===== src/rtl/traffic_phase_ctrl.sv =====
// ---------------------------------------------------------------------------
// traffic_phase_ctrl
//
// Purpose:
//   Phase controller for a highway / farm-road intersection. The highway
//   rests on green and yields to the farm road only after a minimum green
//   time has elapsed and at least one car is waiting in the farm-road queue.
//   The farm road then stays green until its queue is empty or a maximum
//   green time runs out. While the farm road is green, one car departs
//   every PASS_CYCLES cycles. Each departure is signalled to the queue stage
//   with a one-cycle dec_car_in_queue pulse.
//
// Parameters:
//   HWY_MIN_GREEN  minimum highway-green duration, traffic_clk cycles
//   FR_MAX_GREEN   maximum farm-road-green duration, cycles
//   YELLOW_CYCLES  duration of either yellow phase, cycles
//   PASS_CYCLES    cycles per departing farm-road car
//
// Ports:
//   traffic_clk        in   single clock, rising edge active
//   reset              in   asynchronous, active-low reset
//   car_queue_counter  in   [3:0] farm-road queue depth from the queue stage
//   emergency_req      in   emergency override request (optional build)
//   FarmRoad_Green     out  high while the farm-road light is green
//   dec_car_in_queue   out  one-cycle pulse: remove one car from the queue
//   hwy_light          out  [1:0] highway lamp: 00 red, 01 yellow, 10 green
//   fr_light           out  [1:0] farm-road lamp, same encoding
//   state_dbg          out  [1:0] current FSM state, for observation only
//
// Build option:
//   EMERGENCY_OVERRIDE_EN  When defined, this option adds the emergency_req
//                          input. While that input is high, the highway green
//                          phase holds and any farm-road green phase ends at
//                          the next edge. Yellow phases still run to
//                          completion.
//
// Handshake with the queue stage:
//   There is no valid/ready pair. dec_car_in_queue is a single-cycle command
//   that the queue stage must act on at the same rising edge. The pulse is
//   never raised while car_queue_counter reads zero, so the queue cannot
//   underflow.
// ---------------------------------------------------------------------------
module traffic_phase_ctrl #(
    parameter int HWY_MIN_GREEN = 8,
    parameter int FR_MAX_GREEN  = 10,
    parameter int YELLOW_CYCLES = 3,
    parameter int PASS_CYCLES   = 2
) (
    input  logic       traffic_clk,
    input  logic       reset,
    input  logic [3:0] car_queue_counter,
`ifdef EMERGENCY_OVERRIDE_EN
    input  logic       emergency_req,
`endif
    output logic       FarmRoad_Green,
    output logic       dec_car_in_queue,
    output logic [1:0] hwy_light,
    output logic [1:0] fr_light,
    output logic [1:0] state_dbg
);

    // Lamp encoding shared by both roads.
    localparam logic [1:0] LAMP_RED    = 2'b00;
    localparam logic [1:0] LAMP_YELLOW = 2'b01;
    localparam logic [1:0] LAMP_GREEN  = 2'b10;

    // Terminal counts, pre-sized to the 8-bit timer and pass counter.
    localparam logic [7:0] HWY_GREEN_LAST = 8'(HWY_MIN_GREEN - 1);
    localparam logic [7:0] FR_GREEN_LAST  = 8'(FR_MAX_GREEN - 1);
    localparam logic [7:0] YELLOW_LAST    = 8'(YELLOW_CYCLES - 1);
    localparam logic [7:0] PASS_LAST      = 8'(PASS_CYCLES - 1);
    localparam logic [7:0] TIMER_SAT      = 8'hFF;

    typedef enum logic [1:0] {
        HWY_GREEN  = 2'd0,
        HWY_YELLOW = 2'd1,
        FR_GREEN   = 2'd2,
        FR_YELLOW  = 2'd3
    } state_t;

    state_t     state;
    state_t     next_state;
    logic [7:0] timer;
    logic [7:0] pass_cnt;
    logic       queue_nonzero;
    logic       hwy_hold;
    logic       fr_abort;

    assign queue_nonzero = (car_queue_counter != 4'd0);

`ifdef EMERGENCY_OVERRIDE_EN
    // An emergency keeps cross traffic stopped. The highway stays green, and
    // a farm-road green phase is cut short through its normal yellow phase.
    assign hwy_hold = emergency_req;
    assign fr_abort = emergency_req;
`else
    assign hwy_hold = 1'b0;
    assign fr_abort = 1'b0;
`endif

    // ------------------------------------------------------------------
    // State register, phase timer and pass counter.
    // The timer and the pass counter restart at every state change.
    // Both therefore read 0 in the first cycle of each phase. The timer
    // only grows large while the highway idles on green, and it saturates
    // there instead of wrapping. A wrap would make the minimum-green test
    // look unmet again.
    // ------------------------------------------------------------------
    always_ff @(posedge traffic_clk or negedge reset) begin
        if (!reset) begin
            state    <= HWY_GREEN;
            timer    <= 8'd0;
            pass_cnt <= 8'd0;
        end else begin
            state <= next_state;

            if (next_state != state) begin
                timer <= 8'd0;
            end else if (timer != TIMER_SAT) begin
                timer <= timer + 8'd1;
            end

            if (next_state != state) begin
                pass_cnt <= 8'd0;
            end else if (state == FR_GREEN) begin
                if (pass_cnt == PASS_LAST) begin
                    pass_cnt <= 8'd0;
                end else begin
                    pass_cnt <= pass_cnt + 8'd1;
                end
            end
        end
    end

    // ------------------------------------------------------------------
    // Next-state logic.
    // ------------------------------------------------------------------
    always_comb begin
        next_state = state;
        case (state)
            HWY_GREEN: begin
                if (!hwy_hold && queue_nonzero && (timer >= HWY_GREEN_LAST)) begin
                    next_state = HWY_YELLOW;
                end
            end
            HWY_YELLOW: begin
                if (timer == YELLOW_LAST) begin
                    next_state = FR_GREEN;
                end
            end
            FR_GREEN: begin
                // An empty queue or the maximum green time ends the phase.
                // A departure pulse issued in the same cycle still goes out.
                if (fr_abort || !queue_nonzero || (timer == FR_GREEN_LAST)) begin
                    next_state = FR_YELLOW;
                end
            end
            FR_YELLOW: begin
                if (timer == YELLOW_LAST) begin
                    next_state = HWY_GREEN;
                end
            end
            default: begin
                next_state = HWY_GREEN;
            end
        endcase
    end

    // ------------------------------------------------------------------
    // Outputs. The lamps and FarmRoad_Green come from the state register
    // only. The departure pulse is the one output that also looks at the
    // live queue depth, so that it can never decrement an empty queue.
    // ------------------------------------------------------------------
    always_comb begin
        hwy_light      = LAMP_GREEN;
        fr_light       = LAMP_RED;
        FarmRoad_Green = 1'b0;
        case (state)
            HWY_GREEN: begin
                hwy_light = LAMP_GREEN;
                fr_light  = LAMP_RED;
            end
            HWY_YELLOW: begin
                hwy_light = LAMP_YELLOW;
                fr_light  = LAMP_RED;
            end
            FR_GREEN: begin
                hwy_light      = LAMP_RED;
                fr_light       = LAMP_GREEN;
                FarmRoad_Green = 1'b1;
            end
            FR_YELLOW: begin
                hwy_light = LAMP_RED;
                fr_light  = LAMP_YELLOW;
            end
            default: begin
                hwy_light = LAMP_GREEN;
                fr_light  = LAMP_RED;
            end
        endcase
    end

    assign dec_car_in_queue = (state == FR_GREEN) && (pass_cnt == PASS_LAST) && queue_nonzero;

    assign state_dbg = state;

endmodule


===== config.mk =====
export PLATFORM = asap7
export DESIGN_NAME = traffic_phase_ctrl
export DESIGN_NICKNAME = d
export VERILOG_FILES = /design/src/rtl/traffic_phase_ctrl.sv
export SDC_FILE = /design/constraint.sdc
export NUM_CORES = 1
export LEC_CHECK = 0
export BUFFER_PORTS_ARGS = -buffer_cell BUFx2_ASAP7_75t_R
export CAP_MARGIN = 5
export CORE_MARGIN = 1.5
export CORE_UTILIZATION = 57
export CORNER = WC
export CTS_CLUSTER_DIAMETER = 25
export DETAILED_ROUTE_END_ITERATION = 7
export PLACE_DENSITY = 0.87
export SYNTH_ARGS = -nofsm -noshare
export SYNTH_HDL_FRONTEND = slang
export SYNTH_SLANG_ARGS = --single-unit

===== constraint.sdc =====
# times in ps, capacitances in fF
create_clock -name traffic_clk -period 496 [get_ports traffic_clk]
set_input_delay 49.6 -clock traffic_clk [delete_from_list [all_inputs] [get_ports traffic_clk]]
set_output_delay 49.6 -clock traffic_clk [all_outputs]
set_load 1 [all_outputs]

## After elaboration in Yosys (flattened, before gate mapping)

Index checks and enable logic that the tools add are counted.

| storage, ports and cells | value |
|---|---|
| memories kept | 0 |
| register bits | 18 |
| bits in writable memories | 0 |
| output and inout port bits | 8 |
| bits in read-only memories | 0 |
| latch bits | 0 |
| input bits | 6 |

| cells by class | value |
|---|---|
| div/mod/pow operators | 0 |
| $lt $le $gt $ge | 1 |
| reduce and logical (&&, ||, !) cells | 11 |
| $add $sub $neg | 2 |
| muxes and demuxes | 13 |
| shift operators | 0 |
| bitwise gates (word level) | 0 |
| multipliers | 0 |
| eq/ne operators | 8 |

Operator list:

| operator | number |
|---|---|
| 8-bit 2-to-1 mux | 5 |
| 8-bit by 1-bit adder with 8-bit output (second input constant) | 2 |
| 2-bit one-hot mux with 3 select lines | 2 |
| 8-bit by 1-bit equality test with 1-bit output (second input constant) | 1 |
| 8-bit by 2-bit equality test with 1-bit output (second input constant) | 1 |
| 8-bit by 4-bit equality test with 1-bit output (second input constant) | 1 |
| 8-bit by 3-bit >= comparator with 1-bit output (second input constant) | 1 |
| 2-bit 2-to-1 mux | 4 |
| 8-bit != test (second input constant) | 1 |
| 2-bit one-hot mux with 4 select lines | 1 |
| 2-bit equality test (second input constant) | 2 |
| 2-bit nonzero test | 2 |
| 4-bit nonzero test | 1 |
| 2-bit OR reduction | 2 |
| 1-bit logical AND | 3 |
| 2-bit by 1-bit equality test with 1-bit output (second input constant) | 1 |
| 2-bit logical NOT | 1 |
| 2-bit != test | 1 |
| 1-bit logical NOT | 1 |
| 1-bit logical OR | 1 |
| 1-bit 2-to-1 mux | 1 |

## Depth between registers and ports, before layout

Gate-level depths: netlist (run 1).

| logic depth | value |
|---|---|
| depth after elaboration | 7 |
| mapped depth | 7 |

## Least setup slack after synthesis (run 1)

No wires, ideal clock.

| timing | value |
|---|---|
| path kind | register -> register |
| start point | register pass_cnt[1] |
| end point | register pass_cnt[7] |
| data arrival time | 389.9 ps |
| path slack | 72.3 ps |
| stages on the path, launching flop included | 6 |
| library setup time | 33.8 ps |
| cells stage by stage | DFFASRHQNx1 OR3x1 OR4x1 OR4x1 XOR2x2 AND2x2 |

| between the ends | value |
|---|---|
| longest elaborated chain between the ends | 4 |
| elaborated cells on any way between the ends | 5 |
| classes of those cells | 1 x add/sub; 1 x eq/ne; 3 x mux |

Ends and longest elaborated chain:

| item | line | source |
|---|---|---|
| from (decl) | 84 | `logic [7:0] pass_cnt;` |
| from (signal assigned) | 129 | `pass_cnt <= pass_cnt + 8'd1;` |
| 8-bit by 1-bit adder with 8-bit output / 8-bit by 1-bit equality test with 1-bit output (equally long branches) | 129, 126 |  |
| 8-bit 2-to-1 mux * | 126 | `if (pass_cnt == PASS_LAST) begin` |
| 8-bit 2-to-1 mux * | 125 | `end else if (state == FR_GREEN) begin` |
| 8-bit 2-to-1 mux * | 123 | `if (next_state != state) begin` |

Mark *: on every way between the ends. The rest lies on a longest branch, timed or not. The select of a mux whose other input is x is not followed.
A chain may end at the register's enable or synchronous reset.

## Worst setup path in the final report (run 1)

| timing | value |
|---|---|
| start point | register state[0], in the netlist state_dbg[0] |
| end point | output dec_car_in_queue |

| between the ends | value |
|---|---|
| longest elaborated chain between the ends | 3 |

Ends and longest elaborated chain:

| item | line | source |
|---|---|---|
| from (decl) | 81 | `state_t state;` |
| from (signal assigned) | 115 | `state <= next_state;` |
| 2-bit equality test | 203 | `assign dec_car_in_queue = (state == FR_GREEN) && (pass_cnt == PASS_LAST) && queue_nonzero;` |
| 1-bit logical AND (2 in a row) | 203 |  |
| to (decl) | 56 | `output logic dec_car_in_queue,` |

Every way passes these cells.

==> impl_metrics.tcl, run 1 <==
set metrics [dict create \
    p_per_area_mw_per_mm2 7349 \
    clk_pin_slew_worst_paths_ps 44 \
    totalNegativeSetupSlack_ps 0 \
    cts_buffer_depth 2 \
    wl_m2_um 93 \
    clkSinkCount 18 \
    peakVddDrop_uv 5635 \
    dpl_worst_slack_ps 73.48 \
    fin_skew_ps 5.370 \
    p_seq_share_pct 37.4 \
    slowest_stage "DFFASRHQNx1" \
    vias_per_cell 5.709 \
    ant_nets 0 \
    drive_gt1_share_pct 32.35 \
    ctsResizeCount 0 \
    seq_area_frac_synth_pct 44.87 \
    die_h_um 8.165 \
    rr_worst_depth 5 \
    outcome "completed" \
    area_growth_pct 16.11 \
    critPathKind "reg -> out" \
    cts_tree "built" \
    diodes 0 \
    synthCells 105 \
    grt_first_pass_wirelength_um 384 \
    drv_slew 0 \
    fin_ws_ps 55.15 \
    clkLatencyLatePin_ps 63 \
    leakage_nw 174.1 \
    setup_viol 0 \
    hold_viol_final 0 \
    gp_congestion 0.4816 \
    cp_max_fo 6 \
    netlist-cell-type-count 27 \
    drt_pre_antenna_iters 3 \
    fin_nets 144 \
    synth-seq-cells 18 \
    p_int_mw 0.07738 \
    port_buffers 13 \
    cts_buffers 3 \
    p_sw_share_pct 40.23 \
    cts-root-buf "BUFx2" \
    path_buf_inv 3 \
    pwr-share-clk_pct 10.9 \
    timing.rr.start "pass_cnt[2]$_DFFE_PN0P_" \
    tightest_slew_ps 118.4 \
    syn_area_sq_um 15.21 \
    final_cell_area_sq_um 17.66 \
    required_ps 446 \
    core_area_sq_um 24.93 \
    cpPeakStageDelay_ps 128 \
    timing.slew.headroom_pct 62.99 \
    reg2reg_slack_ps 70 \
    vias 982 \
    post-route-period-util_pct 88.88 \
    cp-start-kind "flip-flop" \
    cts-htree-levels 1 \
    switching_power_mw 0.05220 \
    r2r-end "pass_cnt[7]$_DFFE_PN0P_" \
    grt_max_degree 19 \
    cp.arrival_ps 391 \
    initialDrtViolationCount 15 \
    fp.dieW_um 8.165 \
    combPwrFrac_pct 51.8 \
    mostFrequentLayoutCells "BUFx2 (22), DFFASRHQNx1 (18), TIEHIx1 (18)" \
    grt_pass1_vias 888 \
    hpwl_um 183.6 \
    num_rows 18 \
    dieArea_sq_um 66.67 \
    wl_m4_um 19 \
    period_needed_ps 440.8 \
    avgRoutedWirePerCell_um 1.355 \
    cp_cell_sequence "INVx3 -> OR3x1 -> INVx1 -> AND3x1 -> BUFx2" \
    io_pins 14 \
    start_util_pct 60.99 \
    n_fill_cell 117 \
    globalRouteTotalUtil_pct 4.329 \
    fmax_mhz 2268 \
    grt_overflow 0 \
    route.m3.wl_um 114 \
    routed_wl_um 233 \
    crit_family "flip-flops" \
    cap_violations 0 \
    remaining_drc_errors 0 \
    end_kind "output pin" \
    rsz0062_at_grt "no" \
    placed_cell_area_sq_um 17.36 \
    yosys_warnings 1 \
    worstHoldPathType "in -> async" \
    layout_commonest_cell "BUFx2" \
    syn_area_per_cell_sq_um 0.1448 \
]
how the worst max path moves through the flow:
stage,start,end,slack [ps],depth (start not counted)
2_1_floorplan,pass_cnt[1]$_DFFE_PN0P_,pass_cnt[7]$_DFFE_PN0P_,72,5
3_3_place_gp,pass_cnt[2]$_DFFE_PN0P_,pass_cnt[7]$_DFFE_PN0P_,79,5
3_5_place_dp,pass_cnt[2]$_DFFE_PN0P_,pass_cnt[7]$_DFFE_PN0P_,73,5
4_1_cts,state_dbg[0]$_DFF_PN0_,dec_car_in_queue,53,5
5_1_grt,state_dbg[0]$_DFF_PN0_,dec_car_in_queue,36,5
6_report,state_dbg[0]$_DFF_PN0_,dec_car_in_queue,55,5
cell usage after synthesis, drive strengths merged:
cell type,n,share of area (%)
OAI21,7,5.4
DFFASRHQN,18,45
AO21,1,0.58
OR2,2,1.2
XNOR2,1,1.1
TIEHI,1,0.29
AND2,6,3.5
NOR3,1,1.1
OA211,3,2.3
NOR2,4,2.3
INV,10,3.2
BUF,8,6.2
AND3,11,6.4
OR3,11,6.3
XOR2,2,2.1
OA21,2,1.3
NAND2,9,5.2
AND5,1,1.9
OR4,3,2.0
AND4,4,2.9
worst register-to-register path: cells and delay by family (launching register included):
family | cells | stage delay (ps)
and+or+nand+nor | 4 | 232
xor gates and xnor gates | 1 | 54
DFF | 1 | 119
per-stage QoR:
| step | util, % | total power [mW] | hold slack (ps) | instances |
|---|---|---|---|---|
| after detailed placement | 69.65 | 0.1170 | 73.59 | 168 |
| after floorplan | - | 0.1189 | 21.35 | 122 |
| after global placement | 69.65 | 0.1159 | 72.87 | 168 |
| final | 70.82 | 0.1298 | 14.34 | 172 |
| after global routing | 70.82 | 0.1354 | 16.48 | 172 |
| after CTS | 70.82 | 0.1308 | 15.09 | 172 |
timing repair:
action	CTS	global route
hold buffers	1	0
setup buffers	0	0
endpoints found under the hold margin	18	0
metal layers:
layer	share of wire [%]	vias to the layer above	GRT usage, %
M1	-	396	-
M6	0	0	0
M5	2.1	0	1.488
M4	8.2	4	0.7932
M2	40	525	9.781
M3	49	57	8.939
M7	0	-	0
power by group through the flow:
stage,clock (mW),sequential (mW),combinational [mW]
finish,0.0141,0.0485,0.0672
global route,0.0152,0.0493,0.0709
CTS,0.0143,0.0485,0.0680
detailed placement,0,0.0494,0.0677
global placement,0,0.0491,0.0668
floorplan,0,0.0464,0.0724
registers in the layout, indices dropped and copies added, names as in the netlist:
signal,count
pass_cnt,8
state_dbg,2
timer,8
cell type report:
| type | count | area (sq um) | area share [%] |
|---|---|---|---|
| Timing Repair Buffer | 19 | 1.385 | 7.845 |
| Sequential cell | 18 | 6.823 | 38.65 |
| Tap cell | 36 | 1.050 | 5.945 |
| Inverter | 10 | 0.4811 | 2.725 |
| Multi-Input combinational cell | 68 | 6.911 | 39.14 |
| Tie cell | 18 | 0.7873 | 4.459 |
| Clock buffer | 3 | 0.2187 | 1.239 |
kinds of logic (layout without fill, tap and decap cells):
group                     count (synthesis)  after routing  synth area share [%]
other                                     1             18                0.2876
xor gates and xnor gates                  3              3                 3.164
and+or+nand+nor                          52             52                 32.69
DFF                                      18             18                 44.87
AOI/OAI and AO/OA                        13             13                 9.588
buffers and inverters                    18             32                 9.396
(Power assumes the default switching activity.)
==> inputs of run 2 (changes only) <==
--- a/config.mk
+++ b/config.mk
@@ -5,14 +5,15 @@
 export SDC_FILE = /design/constraint.sdc
 export NUM_CORES = 1
 export LEC_CHECK = 0
+export ABC_CLOCK_PERIOD_IN_PS = 496
 export BUFFER_PORTS_ARGS = -buffer_cell BUFx2_ASAP7_75t_R
 export CAP_MARGIN = 5
 export CORE_MARGIN = 1.5
-export CORE_UTILIZATION = 57
+export CORE_UTILIZATION = 50
 export CORNER = WC
 export CTS_CLUSTER_DIAMETER = 25
 export DETAILED_ROUTE_END_ITERATION = 7
-export PLACE_DENSITY = 0.87
+export PLACE_DENSITY = 0.79
 export SYNTH_ARGS = -nofsm -noshare
 export SYNTH_HDL_FRONTEND = slang
 export SYNTH_SLANG_ARGS = --single-unit
==> impl_metrics.tcl, run 2 (synthesized netlist as in run 1, its figures left out) <==
set metrics [dict create \
    outcome "completed" \
    p_per_area_mw_per_mm2 7643 \
    tightest_slew_ps 123.7 \
    ant_nets 0 \
    fin_skew_ps 6.228 \
    fp.dieW_um 8.514 \
    period_needed_ps 446.0 \
    clkLatencyLatePin_ps 66 \
    drive_gt1_share_pct 32.85 \
    hold_viol_final 0 \
    critPathKind "reg -> out" \
    postCtsSetupBuffers 0 \
    hold_slack_ps 9.644 \
    grt_pass1_vias 954 \
    cts_buffer_depth 2 \
    dieArea_sq_um 72.49 \
    globalRouteTotalUtil_pct 4.321 \
    drt_pre_antenna_iters 2 \
    io_pins 14 \
    placed_cell_area_sq_um 17.42 \
    cts_tree "built" \
    peakVddDrop_uv 6740 \
    required_ps 446 \
    post-route-period-util_pct 89.92 \
    rsz0062_at_grt "no" \
    totalNegativeSetupSlack_ps 0 \
    leakage_nw 177.4 \
    remaining_drc_errors 0 \
    clkSinkCount 18 \
    gp_congestion 0.4879 \
    vias_per_cell 5.697 \
    ctsResizeCount 0 \
    diodes 0 \
    num_rows 19 \
    initialDrtViolationCount 44 \
    grt_max_degree 19 \
    timing.slew.headroom_pct 61.35 \
    drv_slew 0 \
    avgRoutedWirePerCell_um 1.411 \
    cts_buffers 3 \
    dpl_worst_slack_ps 71.12 \
    final_cell_area_sq_um 17.89 \
    cp-start-kind "flip-flop" \
    fin_nets 144 \
    worstHoldPathType "in -> async" \
    setup_viol 0 \
    placedCellCount 170 \
    fin_ws_ps 50.02 \
    area_growth_pct 17.64 \
    post-route-util_pct 63.94 \
    cap_violations 0 \
    cp_max_fo 6 \
    final_cells 175 \
    cp.arrival_ps 396 \
    vias 997 \
    start_util_pct 54.35 \
    layout_commonest_cell "BUFx2" \
    hpwl_um 189.9 \
    routed_wl_um 247 \
    cts-root-buf "BUFx2" \
    mostFrequentLayoutCells "BUFx2 (22), DFFASRHQNx1 (18), TIEHIx1 (18)" \
    core_area_sq_um 27.98 \
    cts-htree-levels 1 \
    fmax_mhz 2242 \
    finalPower_mw 0.1367 \
    die_h_um 8.514 \
    clk_pin_slew_worst_paths_ps 48 \
    grt_overflow 0 \
    port_buffers 13 \
    grt_first_pass_wirelength_um 401 \
    end_kind "output pin" \
]
-- run 2: area by class of cell --
class / count / area, sq um
multi-input cells: 68 / 6.911
clock buffers: 4 / 0.3937
flip-flops and latches: 18 / 6.823
tie cells: 18 / 0.7873
fillers: 157 / 10.09
well taps: 38 / 1.108
repair buffers: 19 / 1.385
inverters: 10 / 0.4811
-- run 2: final timing paths --
check,cells past startpoint,slack (ps),to,start
worst max-delay path,5,50,dec_car_in_queue,state_dbg[0]$_DFF_PN0_
worst min-delay path,2,10,pass_cnt[1]$_DFFE_PN0P_,reset
worst max register to register,5,65,pass_cnt[7]$_DFFE_PN0P_,pass_cnt[2]$_DFFE_PN0P_
worst min register to register,2,108,pass_cnt[3]$_DFFE_PN0P_,pass_cnt[3]$_DFFE_PN0P_
max in group asynchronous,2,447,state_dbg[1]$_DFF_PN0_,reset
min in group traffic_clk,6,70,state_dbg[0]$_DFF_PN0_,car_queue_counter[2]
-- run 2: timing repair --
item | 4_1_cts | 5_1_grt
endpoints found under the setup margin | 0 | 0
hold buffers | 1 | 0
endpoints found under the hold margin | 18 | 0
-- run 2: worst max-delay path: stages (launching register included) --
cell,delay [ps]
DFFASRHQNx1,130
INVx3,34
OR3x1,68
INVx1,29
AND3x1,40
BUFx2,29
-- run 2: per-layer routing --
metal	vias to the layer above	track usage [%]	routed length [um]
M2	555	9.794	104
M4	6	1.056	14
M3	39	8.842	125
M7	-	0	0
M5	0	1.252	3
M6	0	0	0
M1	397	-	-
-- run 2: where the power goes --
part | internal [mW] | leakage, nW | switching [mW] | total, mW
Sequential | 0.0381 | 37.1 | 0.0104 | 0.0485
Combinational | 0.0344 | 134 | 0.0334 | 0.0680
Clock | 0.0102 | 6.13 | 0.0101 | 0.0203
Total | 0.0826 | 177 | 0.0539 | 0.137
